===== src/rtl/fifo_pkg.sv =====
// Shared FIFO sizing constants for the transaction-layer transmit and receive queues.
package fifo_pkg;
    localparam int DATA_WIDTH          = 12;
    localparam int ADDR_WIDTH          = 3;
    localparam int DEPTH               = 1 << ADDR_WIDTH;
    localparam int ALMOST_FULL_TH_DEF  = 6;
    localparam int ALMOST_EMPTY_TH_DEF = 2;
endpackage


===== src/rtl/fifo_dpram_ctrl_if.sv =====
// Push/pop queue bus. The master is the producer/consumer side; the slave is the FIFO.
interface fifo_dpram_ctrl_if import fifo_pkg::*; #(
    parameter int DW = DATA_WIDTH,
    parameter int AW = ADDR_WIDTH
) ();
    logic          push;
    logic [DW-1:0] data_in;
    logic          pop;
    logic [DW-1:0] data_out;
    logic          valid_out;
    logic [AW:0]   count;
    logic          full;
    logic          empty;
    logic          almost_full;
    logic          almost_empty;
    logic          fifo_error;

    modport master (
        output push, data_in, pop,
        input  data_out, valid_out, count, full, empty, almost_full, almost_empty, fifo_error
    );

    modport slave (
        input  push, data_in, pop,
        output data_out, valid_out, count, full, empty, almost_full, almost_empty, fifo_error
    );
endinterface


===== src/rtl/true_dpram_sclk.sv =====
// Single-clock true dual-port RAM, registered reads on both ports, read-before-write.
// One cycle read latency; no flow control, contents are not reset.
module true_dpram_sclk #(
    parameter int DATA_WIDTH = 12,
    parameter int ADDR_WIDTH = 3
) (
    input  logic                  clk,
    input  logic                  we_a,
    input  logic [ADDR_WIDTH-1:0] addr_a,
    input  logic [DATA_WIDTH-1:0] data_a,
    output logic [DATA_WIDTH-1:0] q_a,
    input  logic                  we_b,
    input  logic [ADDR_WIDTH-1:0] addr_b,
    input  logic [DATA_WIDTH-1:0] data_b,
    output logic [DATA_WIDTH-1:0] q_b
);
    logic [DATA_WIDTH-1:0] mem [1 << ADDR_WIDTH];

    // Reads return the old word when the other port writes the same address.
    always_ff @(posedge clk) begin
        q_a <= mem[addr_a];
        q_b <= mem[addr_b];
        if (we_a) mem[addr_a] <= data_a;
        if (we_b) mem[addr_b] <= data_b;
    end
endmodule


===== src/rtl/fifo_dpram_ctrl.sv =====
// Synchronous FIFO controller over true_dpram_sclk: port A writes, port B reads.
// Pop-to-data latency 1 cycle; full push without pop and empty pop are dropped with a fifo_error pulse.
module fifo_dpram_ctrl import fifo_pkg::*; #(
    parameter int DATA_WIDTH      = fifo_pkg::DATA_WIDTH,
    parameter int ADDR_WIDTH      = fifo_pkg::ADDR_WIDTH,
    parameter int ALMOST_FULL_TH  = ALMOST_FULL_TH_DEF,
    parameter int ALMOST_EMPTY_TH = ALMOST_EMPTY_TH_DEF
) (
    input  logic              clk,
    input  logic              reset,
    fifo_dpram_ctrl_if.slave  bus
);
    localparam int CW  = ADDR_WIDTH + 1;
    localparam int DEP = 1 << ADDR_WIDTH;

    logic [ADDR_WIDTH-1:0] wr_ptr_q, wr_ptr_d;
    logic [ADDR_WIDTH-1:0] rd_ptr_q, rd_ptr_d;
    logic [CW-1:0]         count_q, count_d;
    logic                  valid_q, valid_d;
    logic                  err_q, err_d;
    logic                  full, empty;
    logic                  push_acc, pop_acc;
    logic [DATA_WIDTH-1:0] q_b;
    logic [DATA_WIDTH-1:0] unused_q_a;

    always_comb begin
        full     = (count_q == CW'(DEP));
        empty    = (count_q == '0);
        // A pop frees a slot in the same cycle, so a full FIFO still takes a push paired with a pop.
        pop_acc  = bus.pop & ~empty & ~reset;
        push_acc = bus.push & (~full | pop_acc) & ~reset;
    end

    always_comb begin
        wr_ptr_d = wr_ptr_q;
        rd_ptr_d = rd_ptr_q;
        count_d  = count_q;
        valid_d  = pop_acc;
        err_d    = (bus.push & ~push_acc) | (bus.pop & ~pop_acc);
        if (push_acc) wr_ptr_d = wr_ptr_q + 1'b1;
        if (pop_acc)  rd_ptr_d = rd_ptr_q + 1'b1;
        case ({push_acc, pop_acc})
            2'b10:   count_d = count_q + 1'b1;
            2'b01:   count_d = count_q - 1'b1;
            default: count_d = count_q;
        endcase
    end

    always_ff @(posedge clk) begin
        if (reset) begin
            wr_ptr_q <= '0;
            rd_ptr_q <= '0;
            count_q  <= '0;
            valid_q  <= 1'b0;
            err_q    <= 1'b0;
        end else begin
            wr_ptr_q <= wr_ptr_d;
            rd_ptr_q <= rd_ptr_d;
            count_q  <= count_d;
            valid_q  <= valid_d;
            err_q    <= err_d;
        end
    end

    true_dpram_sclk #(
        .DATA_WIDTH (DATA_WIDTH),
        .ADDR_WIDTH (ADDR_WIDTH)
    ) u_mem (
        .clk    (clk),
        .we_a   (push_acc),
        .addr_a (wr_ptr_q),
        .data_a (bus.data_in),
        .q_a    (unused_q_a),
        .we_b   (1'b0),
        .addr_b (rd_ptr_q),
        .data_b ('0),
        .q_b    (q_b)
    );

    assign bus.data_out     = valid_q ? q_b : '0;
    assign bus.valid_out    = valid_q;
    assign bus.count        = count_q;
    assign bus.full         = full;
    assign bus.empty        = empty;
    assign bus.almost_full  = (count_q >= CW'(ALMOST_FULL_TH));
    assign bus.almost_empty = (count_q <= CW'(ALMOST_EMPTY_TH));
    assign bus.fifo_error   = err_q;
endmodule


===== src/flat_wrapper.sv =====
// flat-port wrapper written by rule: the top's interface ports become plain ports
module fifo_dpram_ctrl_flat import fifo_pkg::*;
#(
    parameter int DATA_WIDTH      = fifo_pkg::DATA_WIDTH,
    parameter int ADDR_WIDTH      = fifo_pkg::ADDR_WIDTH,
    parameter int ALMOST_FULL_TH  = ALMOST_FULL_TH_DEF,
    parameter int ALMOST_EMPTY_TH = ALMOST_EMPTY_TH_DEF
)
  (clk, reset, bus_push, bus_data_in, bus_pop, bus_data_out, bus_valid_out, bus_count, bus_full, bus_empty, bus_almost_full, bus_almost_empty, bus_fifo_error);
  fifo_dpram_ctrl_if bus_i ();
  input  logic clk;
  input  logic reset;
  input wire logic [$bits(bus_i.push)-1:0] bus_push;
  input wire logic [$bits(bus_i.data_in)-1:0] bus_data_in;
  input wire logic [$bits(bus_i.pop)-1:0] bus_pop;
  output wire logic [$bits(bus_i.data_out)-1:0] bus_data_out;
  output wire logic [$bits(bus_i.valid_out)-1:0] bus_valid_out;
  output wire logic [$bits(bus_i.count)-1:0] bus_count;
  output wire logic [$bits(bus_i.full)-1:0] bus_full;
  output wire logic [$bits(bus_i.empty)-1:0] bus_empty;
  output wire logic [$bits(bus_i.almost_full)-1:0] bus_almost_full;
  output wire logic [$bits(bus_i.almost_empty)-1:0] bus_almost_empty;
  output wire logic [$bits(bus_i.fifo_error)-1:0] bus_fifo_error;
  assign bus_i.push = bus_push;
  assign bus_i.data_in = bus_data_in;
  assign bus_i.pop = bus_pop;
  assign bus_data_out = bus_i.data_out;
  assign bus_valid_out = bus_i.valid_out;
  assign bus_count = bus_i.count;
  assign bus_full = bus_i.full;
  assign bus_empty = bus_i.empty;
  assign bus_almost_full = bus_i.almost_full;
  assign bus_almost_empty = bus_i.almost_empty;
  assign bus_fifo_error = bus_i.fifo_error;
  fifo_dpram_ctrl #(.DATA_WIDTH(DATA_WIDTH), .ADDR_WIDTH(ADDR_WIDTH), .ALMOST_FULL_TH(ALMOST_FULL_TH), .ALMOST_EMPTY_TH(ALMOST_EMPTY_TH)) u_core (.clk(clk), .reset(reset), .bus(bus_i));
endmodule

===== config.mk =====
export PLATFORM = asap7
export DESIGN_NAME = fifo_dpram_ctrl_flat
export DESIGN_NICKNAME = d
export VERILOG_FILES = /design/src/rtl/fifo_pkg.sv /design/src/rtl/fifo_dpram_ctrl_if.sv /design/src/rtl/true_dpram_sclk.sv /design/src/rtl/fifo_dpram_ctrl.sv /design/src/flat_wrapper.sv
export SDC_FILE = /design/constraint.sdc
export NUM_CORES = 1
export LEC_CHECK = 0
export BUFFER_PORTS_ARGS = -buffer_cell BUFx2_ASAP7_75t_R
export CORE_ASPECT_RATIO = 0.7
export CORE_MARGIN = 2
export CORE_UTILIZATION = 65
export CORNER = BC
export CTS_CLUSTER_SIZE = 14
export DETAILED_ROUTE_END_ITERATION = 8
export PLACE_DENSITY = 0.86
export SYNTH_ARGS = -nofsm -noshare
export SYNTH_HDL_FRONTEND = slang
export SYNTH_SLANG_ARGS = --single-unit

===== constraint.sdc =====
# times in ps, capacitances in fF
create_clock -name clk -period 420 [get_ports clk]
set_input_delay 84 -clock clk [delete_from_list [all_inputs] [get_ports clk]]
set_output_delay 84 -clock clk [all_outputs]
set_load 2 [all_outputs]

==> results.txt, run 1 <==
The adder and majority cell fraction of the synthesized area is 0.237%. The total number of yosys warnings is 1. The number of fill cells came out at 628. The path class of the tightest hold or removal check is in -> reg. The global-route M2 utilization came out at 19.8%. The count of max-cap constraint violations came out at 0. The areal power density over the cells is 15,600 nW/um2. On the final layout, the worst hold slack is 45.8 ps. The placer congestion estimate is 0.541. The clock latency on the worst-skew pair is 61 ps.

The net switching power figure came out at 0.353 mW. The number of gates given a new drive strength after cts came out at 0. The share of synthesized cell area in and, or, nand and nor gates is 22.1%.

The number of DRC violations after detailed routing came out at 0. In the final timing run, aggregate negative setup slack is 0 ps. The fraction of post-synthesis cell area in the top cell type by area came out at 40.7%. Static timing analysis puts the maximum clock frequency at 3560 MHz.

The count of final setup violators came out at 0. The critical path goes through AND4x1 -> BUFx2. The data arrival at the endpoint of the critical path is 197 ps. For this design, the slowest cell found on the critical path is DFFHQNx1_ASAP7_75t_R.

The final hold violation count came to 0. By area, the combinational part of the netlist is dominated by compound AO/OA/AOI/OAI gates. The worst-path maximum fanout is 9. TritonCTS built the clock tree. The number of placed I/O pins is 38.

Entering global routing, the biggest net connects 48 pins. The number of slew-limit violations in the final report came out at 0. The complex-gate fraction of the synthesized area came out at 24.9%.

The tree is rooted in a BUFx4_ASAP7_75t_R. The type of element capturing the critical path is a primary output. The overflow left after global routing came out at 0. Setup repair after global routing left no endpoint under its margin. The worst clock skew came out at 3.97 ps. The relative contribution of combinational cells to total power came out at 18.4%. The number of buffers inserted during clock tree synthesis came out at 17. The post-detailed-routing wire length is 1690 um.

After clock tree synthesis, the clock-pin slew on the worst setup and hold paths is 11 ps. Dividing the detail-routed wire length by the instance count gives 2.20 um. The number of buffers inserted by port buffering came out at 37.

The number of nets in the synthesized netlist is 700. The post-synthesis area per instance is 0.126 um2. Across the VDD grid, the largest voltage drop is 0.00544 V. The clock passes through at most 2 buffers. The count of hold-fix buffers inserted at cts is 0. The run finished with clean final reports. In this run switching power makes up 25.0% of total power.

The internal portion of total power is 1.06 mW. For this configuration, the core starts out at a cell density of 66.7%. The number of nets still failing antenna checks after routing is 0. The minimum clock period is 281 ps. Timing analysis after detailed placement gives a worst setup slack of 92.3 ps. The number of antenna diodes came out at 0. The area of the die is 242 um2.

The detailed-route vias per instance came out at 7.84. The routing layer with the top usage in global route is M2. After layout, the worst path uses 66.8% of the clock period. Summed over all cells, the static leakage comes to 57.9 nW. Leaving out fill and tap cells, the most frequent cell in the layout is DFFHQNx1_ASAP7_75t_R.

The flop and latch count out of synthesis came out at 120. The clock network accounts for 37.2% of the total power. The routing usage on M3 came out at 16.8%. The via count of the first global-routing pass came out at 5,531.

The cell row count came out at 35. The total standard cell area after synthesis came out at 86.1 um2. The number of distinct library cells after synthesis is 33.

The first routing iteration left 199 violations. The clock sink count came out at 120. The first global-routing pass estimated 2700 um of wire. The dominant cell type by area after synthesis is DFFHQNx1_ASAP7_75t_R. The area added between synthesis and finish is 5.47%. The post-CTS setup buffer count came out at 0. The height of the die is 13.6 um.

The sequential share of power is 44.5%. The normalized max-slew margin came out at 51.5%. The number of detailed-route iterations in the first pass is 6. The critical path required time came out at 336 ps. Sequential cells were found to cover 40.7% of the synthesized design area. The count of vias placed by the detailed router is 6,022. In the global route stage, overall resource usage came out at 8.54%. The post-synthesis instance total is 683. Sorting the synthesized cells by area gives the leading types as DFFHQNx1_ASAP7_75t_R 41%, OA21x2_ASAP7_75t_R 6.0%, OA211x2_ASAP7_75t_R 5.4%. The highest cell delay on the worst timing path came out at 65 ps.

The die width is 17.8 um. The library cells used most frequently in the layout, excluding fill and tap cells, are 119 x DFFHQNx1_ASAP7_75t_R, 92 x INVx1_ASAP7_75t_R, 52 x OR3x1_ASAP7_75t_R, 51 x OA21x2_ASAP7_75t_R, 50 x AO21x1_ASAP7_75t_R. STA classifies the critical path startpoint as a flip-flop. The area of the core region is 129 um2.

The clock tree synthesis step divided the H-tree into 4 levels. The actual transition at the worst max-transition pin is 155 ps. The post-route netlist has 32.7% of its cells at a drive strength greater than 1. The xor/xnor share of the synthesized area came out at 0.559%. Once detailed placement completed, the half-perimeter wirelength came to 1130 um.

At the end of the flow, the number of nets in the layout was 703. The worst setup path is of the reg -> out kind. Global routing used 2.55% of the available M4 tracks. The setup slack of the critical path after layout is 139 ps.
layer usage:
layer	part of all wire [%]	routed length (um)
M2	38	647
M3	48	803
M4	11	194
M5	2.5	42
M6	0.12	2
M7	0	0
cell type report:
cell class / instances / area [um2] / share of cell area [%]
multi-input combinational: 414 / 41.2 / 45.3
inverter: 92 / 4.02 / 4.43
clock inverter: 4 / 0.292 / 0.321
timing repair buffer: 41 / 3.05 / 3.36
sequential: 120 / 35.0 / 38.6
tap: 70 / 2.04 / 2.25
clock buffer: 27 / 5.19 / 5.72
metrics by stage:
stage / utilization [%] / power [mW] / area (um2) / instances
global placement: 66.1 / 0.891 / 85.3 / 737
floorplan: - / 0.872 / 86.1 / 683
CTS: 70.3 / 1.41 / 90.8 / 768
detailed placement: 66.1 / 0.897 / 85.3 / 737
finish: 70.3 / 1.41 / 90.8 / 768
global route: 70.3 / 1.44 / 90.8 / 768
synthesized netlist by cell type:
library cell,number
AND2x2_ASAP7_75t_R,10
AND3x1_ASAP7_75t_R,45
AND3x4_ASAP7_75t_R,1
AND4x1_ASAP7_75t_R,2
AND5x1_ASAP7_75t_R,1
AO211x2_ASAP7_75t_R,1
AO21x1_ASAP7_75t_R,50
AO21x2_ASAP7_75t_R,35
AO22x1_ASAP7_75t_R,1
AO31x2_ASAP7_75t_R,1
AOI21x1_ASAP7_75t_R,24
BUFx12f_ASAP7_75t_R,4
BUFx2_ASAP7_75t_R,37
BUFx3_ASAP7_75t_R,3
BUFx4f_ASAP7_75t_R,1
BUFx6f_ASAP7_75t_R,12
DFFHQNx1_ASAP7_75t_R,120
FAx1_ASAP7_75t_R,1
INVx1_ASAP7_75t_R,92
NAND2x1_ASAP7_75t_R,41
NAND2x2_ASAP7_75t_R,3
NAND3x2_ASAP7_75t_R,1
NOR2x1_ASAP7_75t_R,27
NOR2x2_ASAP7_75t_R,3
OA211x2_ASAP7_75t_R,40
OA21x2_ASAP7_75t_R,51
OAI21x1_ASAP7_75t_R,2
OR2x2_ASAP7_75t_R,3
OR3x1_ASAP7_75t_R,52
OR3x2_ASAP7_75t_R,3
OR4x1_ASAP7_75t_R,4
OR5x1_ASAP7_75t_R,9
XNOR2x2_ASAP7_75t_R,3
cell families after synthesis:
kind of cell    Yosys count
flops                   120
fa+ha+maj                 1
xor+xnor                  3
simple gates            205
compound gates          205
buf+inv                 149
path summary, 6_finish.rpt:
check                                       startpoint                      end  slack (ps)  cells after the start
worst max-delay path               u_core.bus.count[0]                bus_empty         139                      2
worst min-delay path                   bus_data_in[11]  u_core.u_mem.mem[0][11]          46                      2
worst max register to register     u_core.bus.count[0]   u_core.u_mem.mem[1][6]         154                      5
worst min register to register  u_core.u_mem.mem[7][3]   u_core.u_mem.mem[7][3]          46                      2
power groups by stage:
stage | Combinational, mW | Clock [mW] | Sequential, mW
2_1_floorplan | 0.244 | 0 | 0.628
3_3_place_gp | 0.252 | 0 | 0.639
3_5_place_dp | 0.257 | 0 | 0.640
4_1_cts | 0.258 | 0.525 | 0.628
5_1_grt | 0.271 | 0.539 | 0.632
6_report | 0.259 | 0.525 | 0.628
state kept, by name, summed over array words and instances (netlist names):
register / flops
u_core.bus.valid_out: 1
u_core.u_mem.mem: 96
u_core.bus.fifo_error: 1
u_core.wr_ptr_q: 3
u_core.rd_ptr_q: 3
u_core.bus.count: 4
u_core.u_mem.q_b: 12
critical path: cells and delay by family (launching register included):
family | cells | cell delay (ps)
simple gates | 1 | 46
buf+inv | 1 | 22
flops | 1 | 65
Note: power is estimated with default switching activity, not from simulation.
==> run 2: changes to the inputs <==
--- a/config.mk
+++ b/config.mk
@@ -8,11 +8,11 @@
 export BUFFER_PORTS_ARGS = -buffer_cell BUFx2_ASAP7_75t_R
 export CORE_ASPECT_RATIO = 0.7
 export CORE_MARGIN = 2
-export CORE_UTILIZATION = 65
+export CORE_UTILIZATION = 55
 export CORNER = BC
 export CTS_CLUSTER_SIZE = 14
 export DETAILED_ROUTE_END_ITERATION = 8
-export PLACE_DENSITY = 0.86
+export PLACE_DENSITY = 0.78
 export SYNTH_ARGS = -nofsm -noshare
 export SYNTH_HDL_FRONTEND = slang
 export SYNTH_SLANG_ARGS = --single-unit
==> constraint.sdc (replaced) <==
# times in ps, capacitances in fF
create_clock -name clk -period 230 [get_ports clk]
set_input_delay 46 -clock clk [delete_from_list [all_inputs] [get_ports clk]]
set_output_delay 46 -clock clk [all_outputs]
set_load 2 [all_outputs]
==> results.txt, run 2 (synthesis results as in run 1) <==
The run finished with clean final reports. The number of nets still failing antenna checks after routing is 0 (unchanged). Setup repair after global routing left no endpoint under its margin. The clock latency on the worst-skew pair is 61 ps (about the same). The flip-flop count of the largest register after layout came out at 96 (unchanged). The die width came out at 19.0 um (+6.7%).

The relative contribution of combinational cells to total power was 18.6% (+0.2 points). The number of DRC violations after detailed routing is 0 (unchanged). The normalized max-slew margin is 70.8% (+19 points). The number of placed instances, taps included came out at 765 (+3.8%). STA classifies the critical path startpoint as a flip-flop. The top cell types in the final layout, fill and taps aside, are 117 x DFFHQNx1_ASAP7_75t_R, 92 x INVx1_ASAP7_75t_R, 52 x OR3x1_ASAP7_75t_R, 51 x OA21x2_ASAP7_75t_R, 50 x AO21x1_ASAP7_75t_R. Of the available clock period, the critical path in the final layout requires 96.9%.

The maximum root-to-sink buffer count came out at 2 (unchanged). The timing-limited maximum frequency is 4480 MHz. The overflow left after global routing came out at 0 (unchanged). The post-place setup slack came to 4.72 ps (-87.6 ps). The worst-path maximum fanout is 6 (-3). The actual transition at the worst max-transition pin is 93.3 ps (-62.0 ps). The worst clock skew was 3.28 ps (-0.692 ps). The placer congestion estimate came out at 0.558 (+3.0%).

The clock-pin slew on the worst setup and hold paths was 11 ps (about the same). The worst register-to-register path begins at u_core.bus.count[1]. The data arrival at the endpoint of the critical path came out at 177 ps (-20 ps). The number of slew-limit violations in the final report is 0 (unchanged). The register name with the most flops is u_core.u_mem.mem. The number of buffers inserted by port buffering came out at 37 (unchanged). The number of nets in the final layout is 725 (+3.1%). The part of the total power dissipated in the clock network is 38.9% (+1.7 points). The CTS tree is done. The height of the die is 14.5 um (+6.2%).

The critical path launch point is u_core.bus.count[1]. The number of levels the H-tree was split into is 4 (unchanged). The count of vias placed by the detailed router is 6,008 (-0.23%). The initial core utilization came out at 56.5% (-10 points). The switching part of the total power is 24.2% (-0.81 points). The average wire length per cell after detail routing came to 2.11 um (-4.2%).

The via count of the first global-routing pass came to 5,556 (+0.45%). CTS placed an instance of BUFx4_ASAP7_75t_R at the clock tree root. The DRC violation total after the first TritonRoute iteration came out at 185 (-7.0%). The detailed-route vias per instance is 7.54 (-3.9%). The maximum VDD drop is 0.00917 V (+69%). The startpoint identified for the worst hold timing path is bus_data_in[11]. The total leakage power came out at 61.9 nW (+6.9%). The count of final setup violators was 0 (unchanged). The clock period could shrink to 223 ps. The sequential share of power is 42.5% (-2.0 points). The internal portion of total power came to 2.03 mW (+92%). Leaving out fill and tap cells, the most frequent cell in the layout is DFFHQNx1_ASAP7_75t_R. The number of buffers inserted during clock tree synthesis is 17 (unchanged). The total track usage came out at 7.50% (-1.0 points). The final hold violation count is 0 (unchanged). The worst hold path class is in -> reg.

The setup path with the least slack is of type reg -> out. The area added between synthesis and finish came out at 9.22%. The post-detailed-routing wire length came to 1680 um (-0.59%). The share of cells above drive strength 1 came out at 35.1% (+2.4 points).

The cell area after layout is 94.0 um2 (+3.6%). The post-route non-filler standard cell count came out at 797 (+3.8%). The wire length of the first global-routing pass was 2710 um (+0.41%). The largest net degree at the start of global routing was 41 (-15%). The setup slack of the critical path after layout came out at 7.02 ps (-132 ps). The number of antenna diodes came out at 0 (unchanged). The number of detailed-route iterations in the first pass came out at 4 (-2).

The critical path required time is 184 ps (-152 ps). The worst hold margin came out at 7.64 ps (-38.1 ps). The clock sink count was 120 (unchanged). The area of the die is 274 um2 (+13%). The worst setup path is captured at a primary output. The net switching power figure came out at 0.647 mW (+83%).

The area of the core region is 152 um2 (+18%). The cell row count is 38 (+8.6%). The number of placed I/O pins was 38 (unchanged). The cell area after placement came out at 87.7 um2 (+2.9%). The count of max-cap constraint violations came out at 0 (unchanged). The estimated wirelength of the detail-placed design came out at 1170 um (+3.9%).

The areal power density over the cells came out at 28,500 nW/um2 (+83%).
[run 2: worst paths after layout]
kind              depth (start not counted)  slack (ps)                      end
hold / removal                            2           8  u_core.u_mem.mem[0][11]
setup reg to reg                          8          16      u_core.bus.count[2]
hold reg to reg                           2          47   u_core.u_mem.mem[7][4]
setup / recovery                          4           7                 bus_full
[run 2: metal layers]
layer | track usage, % | routed length [um] | vias up
M1 | - | - | 2350
M2 | 17.6 | 672 | 3245
M3 | 14.7 | 801 | 376
M4 | 2.39 | 177 | 37
M5 | 1.72 | 29 | 0
M6 | 0 | 0 | 0
M7 | 0 | 0 | -
[run 2: metrics by stage]
stage	total power [mW]	setup TNS (ps)	util, %
2_1_floorplan	1.59	-5.18	-
3_3_place_gp	1.64	0	57.6
3_5_place_dp	1.65	0	57.6
4_1_cts	2.68	0	61.6
5_1_grt	2.74	0	61.7
6_report	2.68	0	61.7
[run 2: layout make-up]
type,count,area (um2)
fill,754,58.4
multi-input combinational,414,41.2
sequential,120,35.0
clock buffer,31,5.98
timing repair buffer,63,5.50
inverter,92,4.02
tap,76,2.22
clock inverter,1,0.0729
[run 2: critical path, cell delays in order (launching register included)]
cell	delay, ps
DFFHQNx2_ASAP7_75t_R	43
BUFx6f_ASAP7_75t_R	17
AND3x4_ASAP7_75t_R	24
AND2x2_ASAP7_75t_R	16
BUFx2_ASAP7_75t_R	15
[run 2: power by group through the flow]
stage | combinational (mW) | sequential (mW) | clock, mW
after global placement | 0.487 | 1.16 | 0
after floorplan | 0.446 | 1.15 | 0
after global routing | 0.521 | 1.15 | 1.07
after detailed placement | 0.492 | 1.16 | 0
final | 0.497 | 1.14 | 1.04
after CTS | 0.495 | 1.14 | 1.05
[run 2: repair_timing]
item	in CTS	in global routing
setup buffers	0	0
pin swaps	0	0
setup endpoints to repair	12	1
gates resized for setup	1	4
endpoints found under the hold margin	0	0
hold buffers	0	0
==> run 3: changes to the inputs <==
--- a/config.mk
+++ b/config.mk
@@ -8,11 +8,13 @@
 export BUFFER_PORTS_ARGS = -buffer_cell BUFx2_ASAP7_75t_R
 export CORE_ASPECT_RATIO = 0.7
 export CORE_MARGIN = 2
-export CORE_UTILIZATION = 55
+export CORE_UTILIZATION = 56
 export CORNER = BC
 export CTS_CLUSTER_SIZE = 14
 export DETAILED_ROUTE_END_ITERATION = 8
 export PLACE_DENSITY = 0.78
 export SYNTH_ARGS = -nofsm -noshare
 export SYNTH_HDL_FRONTEND = slang
+export SYNTH_HIERARCHICAL = 1
+export SYNTH_MINIMUM_KEEP_SIZE = 0
 export SYNTH_SLANG_ARGS = --single-unit
==> results.txt, run 3 <==
Setup repair after global routing left no endpoint under its margin. The area of the core region is 179 um2 (+17%). The maximum VDD drop is 0.0133 V (+45%).

STA classifies the critical path startpoint as a flip-flop. The number of nets still failing antenna checks after routing came out at 0 (unchanged). The top cell types in the final layout, fill and taps aside, are 130 x INVx1_ASAP7_75t_R, 117 x DFFHQNx1_ASAP7_75t_R, 96 x TIELOx1_ASAP7_75t_R, 85 x OA21x2_ASAP7_75t_R, 84 x AO221x1_ASAP7_75t_R. The count of vias placed by the detailed router came out at 8,251 (+37%). The initial core utilization came out at 57.9% (+1.4 points). The placer congestion estimate was 0.577 (+3.4%). The total track usage is 9.31% (+1.8 points). The worst-path maximum fanout came out at 7 (+1). The timing-limited maximum frequency is 4460 MHz (-0.46%).

The detailed-route vias per instance came out at 8.05 (+6.8%). The largest net degree at the start of global routing came out at 53 (+29%). The area of the die is 311 um2 (+14%). The number of buffers inserted by port buffering came to 37 (unchanged). The count of max-cap constraint violations came out at 0 (unchanged).

The worst setup path is captured at a primary output. The internal portion of total power is 2.13 mW (+5.1%). The number of nets in the final layout is 947 (+31%). Walking the worst path, the cells encountered are AND4x2 -> BUFx3 -> BUFx2. The clock sink count is 120 (unchanged). The critical path required time came out at 184 ps (about the same). The share of cells above drive strength 1 came out at 31.2% (-3.9 points). The cell row count is 41 (+7.9%). The multi-input combinational cell area is 54.5 um2 (+32%). The number of antenna diodes is 0 (unchanged).

The number of placed I/O pins came out at 38 (unchanged). The height of the die is 15.4 um (+6.3%). The number of detailed-route iterations in the first pass was 4 (unchanged). The slowest stage of the critical path is the DFFHQNx2_ASAP7_75t_R cell. The area added between synthesis and finish is 11.4%. The flow ran to the end, and the final reports show no timing, DRC or antenna violations. The count of hold-fix buffers inserted at cts is 0 (unchanged). The estimated wirelength of the detail-placed design was 1650 um (+40%).

The clock-pin slew on the worst setup and hold paths came to 13 ps (+2 ps). The post-detailed-routing wire length is 2450 um (+46%). The maximum root-to-sink buffer count is 2 (unchanged). The post-synthesis instance total is 836 (+22%). The worst setup path is of the reg -> out kind. The actual transition at the worst max-transition pin was 103 ps (+9.21 ps). The areal power density over the cells is 24,600 nW/um2 (-14%). The switching part of the total power is 24.7% (+0.57 points). The number of levels the H-tree was split into came out at 4 (unchanged).

The final core utilization is 64.5% (+2.8 points). The overflow left after global routing came out at 0 (unchanged). The worst clock skew came out at 4.91 ps (+1.63 ps).

The average wire length per cell after detail routing is 2.39 um (+13%). The number of buffers inserted during clock tree synthesis came out at 17 (unchanged). The count of final setup violators came out at 0 (unchanged). The number of DRC violations after detailed routing came to 0 (unchanged).

The normalized max-slew margin came out at 68.0% (-2.9 points). The number of fill cells came out at 907 (+20%). Broken down by cell family, the worst path's largest delay share belongs to flip-flops. The part of the cycle the worst path needs came out at 97.4% (+0.45 points). The register name with the most flops is u_core/u_mem/mem. The data arrival at the endpoint of the critical path is 178 ps (about the same).

The final hold violation count is 0 (unchanged). The number of buffer and inverter stages on the critical path is 2 (unchanged). The CTS tree is done. The sequential share of power came out at 37.7% (-4.8 points). The flip-flop count of the largest register after layout is 96 (unchanged). The post-layout total power came out at 2.84 mW (+5.9%).

The relative contribution of combinational cells to total power is 18.3% (-0.3 points). The part of the total power dissipated in the clock network came out at 43.9% (+5.0 points). The post-synthesis area per instance is 0.124 um2 (-1.7%). Leaving out fill and tap cells, the most frequent cell in the layout is INVx1_ASAP7_75t_R. The die width came out at 20.2 um (+6.8%). The total leakage power is 73.7 nW (+19%). The clock latency on the worst-skew pair came out at 63 ps (+2 ps).

The minimum clock period is 224 ps (+1.03 ps). The total number of yosys warnings was 34 (+33). The tightest min-delay check is of the in -> reg type. The wire length of the first global-routing pass is 3690 um (+36%). The highest cell delay on the worst timing path came out at 48 ps (+5 ps).

The net switching power figure came to 0.701 mW (+8.4%). The via count of the first global-routing pass came out at 6,909 (+24%). The total standard cell area after synthesis was 103 um2 (+20%). The DRC violation total after the first TritonRoute iteration came out at 349 (+89%). The root buffer cell chosen for the clock tree is BUFx4_ASAP7_75t_R. The number of slew-limit violations in the final report came out at 0 (unchanged). The sequential cell area is 35.0 um2 (unchanged).
[run 3: cell types whose count changed in the layout (fill, tap and decap cells not counted), sizes merged, moves of 28 or more]
cell / delta
INV: +49
OR3: -50
TIELO: +96
AND3: -28
AND4: +50
AO221: +84
AO21: -79
OA21: +34
[run 3: path summary, 6_finish.rpt]
kind	from	endpoint	slack (ps)	cells past startpoint
worst max register to register	u_core/bus.count[0]	u_core/u_mem/mem[5][7]	7	7
worst max-delay path	u_core/bus.count[3]	bus_empty	6	3
worst min-delay path	bus_pop	u_core/bus.fifo_error	20	4
worst min register to register	u_core/rd_ptr_q[1]	u_core/rd_ptr_q[1]	50	2
[run 3: worst reg2reg max path, stage by stage (launching register included)]
cell                  delay (ps)
DFFHQNx1_ASAP7_75t_R          44
AND3x4_ASAP7_75t_R            26
AOI211x1_ASAP7_75t_R          24
BUFx3_ASAP7_75t_R             23
NAND2x1_ASAP7_75t_R           10
OR3x1_ASAP7_75t_R             39
AO221x1_ASAP7_75t_R           32
OA21x2_ASAP7_75t_R            15
[run 3: area by class of cell]
type	instances	area share, %
Tie cell	96	3.64
Multi-Input combinational cell	491	47.2
Sequential cell	120	30.4
Clock inverter	6	0.493
Tap cell	82	2.07
Timing Repair Buffer	68	5.05
Clock buffer	26	5.80
Inverter	136	5.31
[run 3: power groups by stage]
stage               Clock (mW)  Sequential [mW]  Combinational, mW
floorplan                    0             1.09              0.458
global placement             0             1.09              0.507
detailed placement           0             1.09              0.511
CTS                       1.25             1.07              0.511
global route              1.27             1.08              0.542
finish                    1.25             1.07              0.520
[run 3: stage by stage]
step           hold slack, ps  std cells  setup WS, ps  instance area [um2]  TNS, ps
6_report                 20.4       1025          5.99                  115        0
3_5_place_dp             48.9        993          1.32                  108        0
5_1_grt                  19.4       1025        0.0162                  115        0
3_3_place_gp             47.7        993          4.20                  108        0
4_1_cts                  18.9       1025          2.79                  115        0
2_1_floorplan            46.0        931         -4.24                  108     -127
[run 3: metal layers]
metal,wire [um],vias to the layer above,track usage (%)
M1,-,3136,-
M2,942,4349,22.8
M3,1090,710,17.0
M4,370,56,3.56
M5,43,0,2.06
M6,0,0,0
M7,0,-,0
[run 3: repair_timing]
action	in CTS	in global routing
setup buffers	0	0
setup endpoints to repair	0	25
resized for setup	0	3
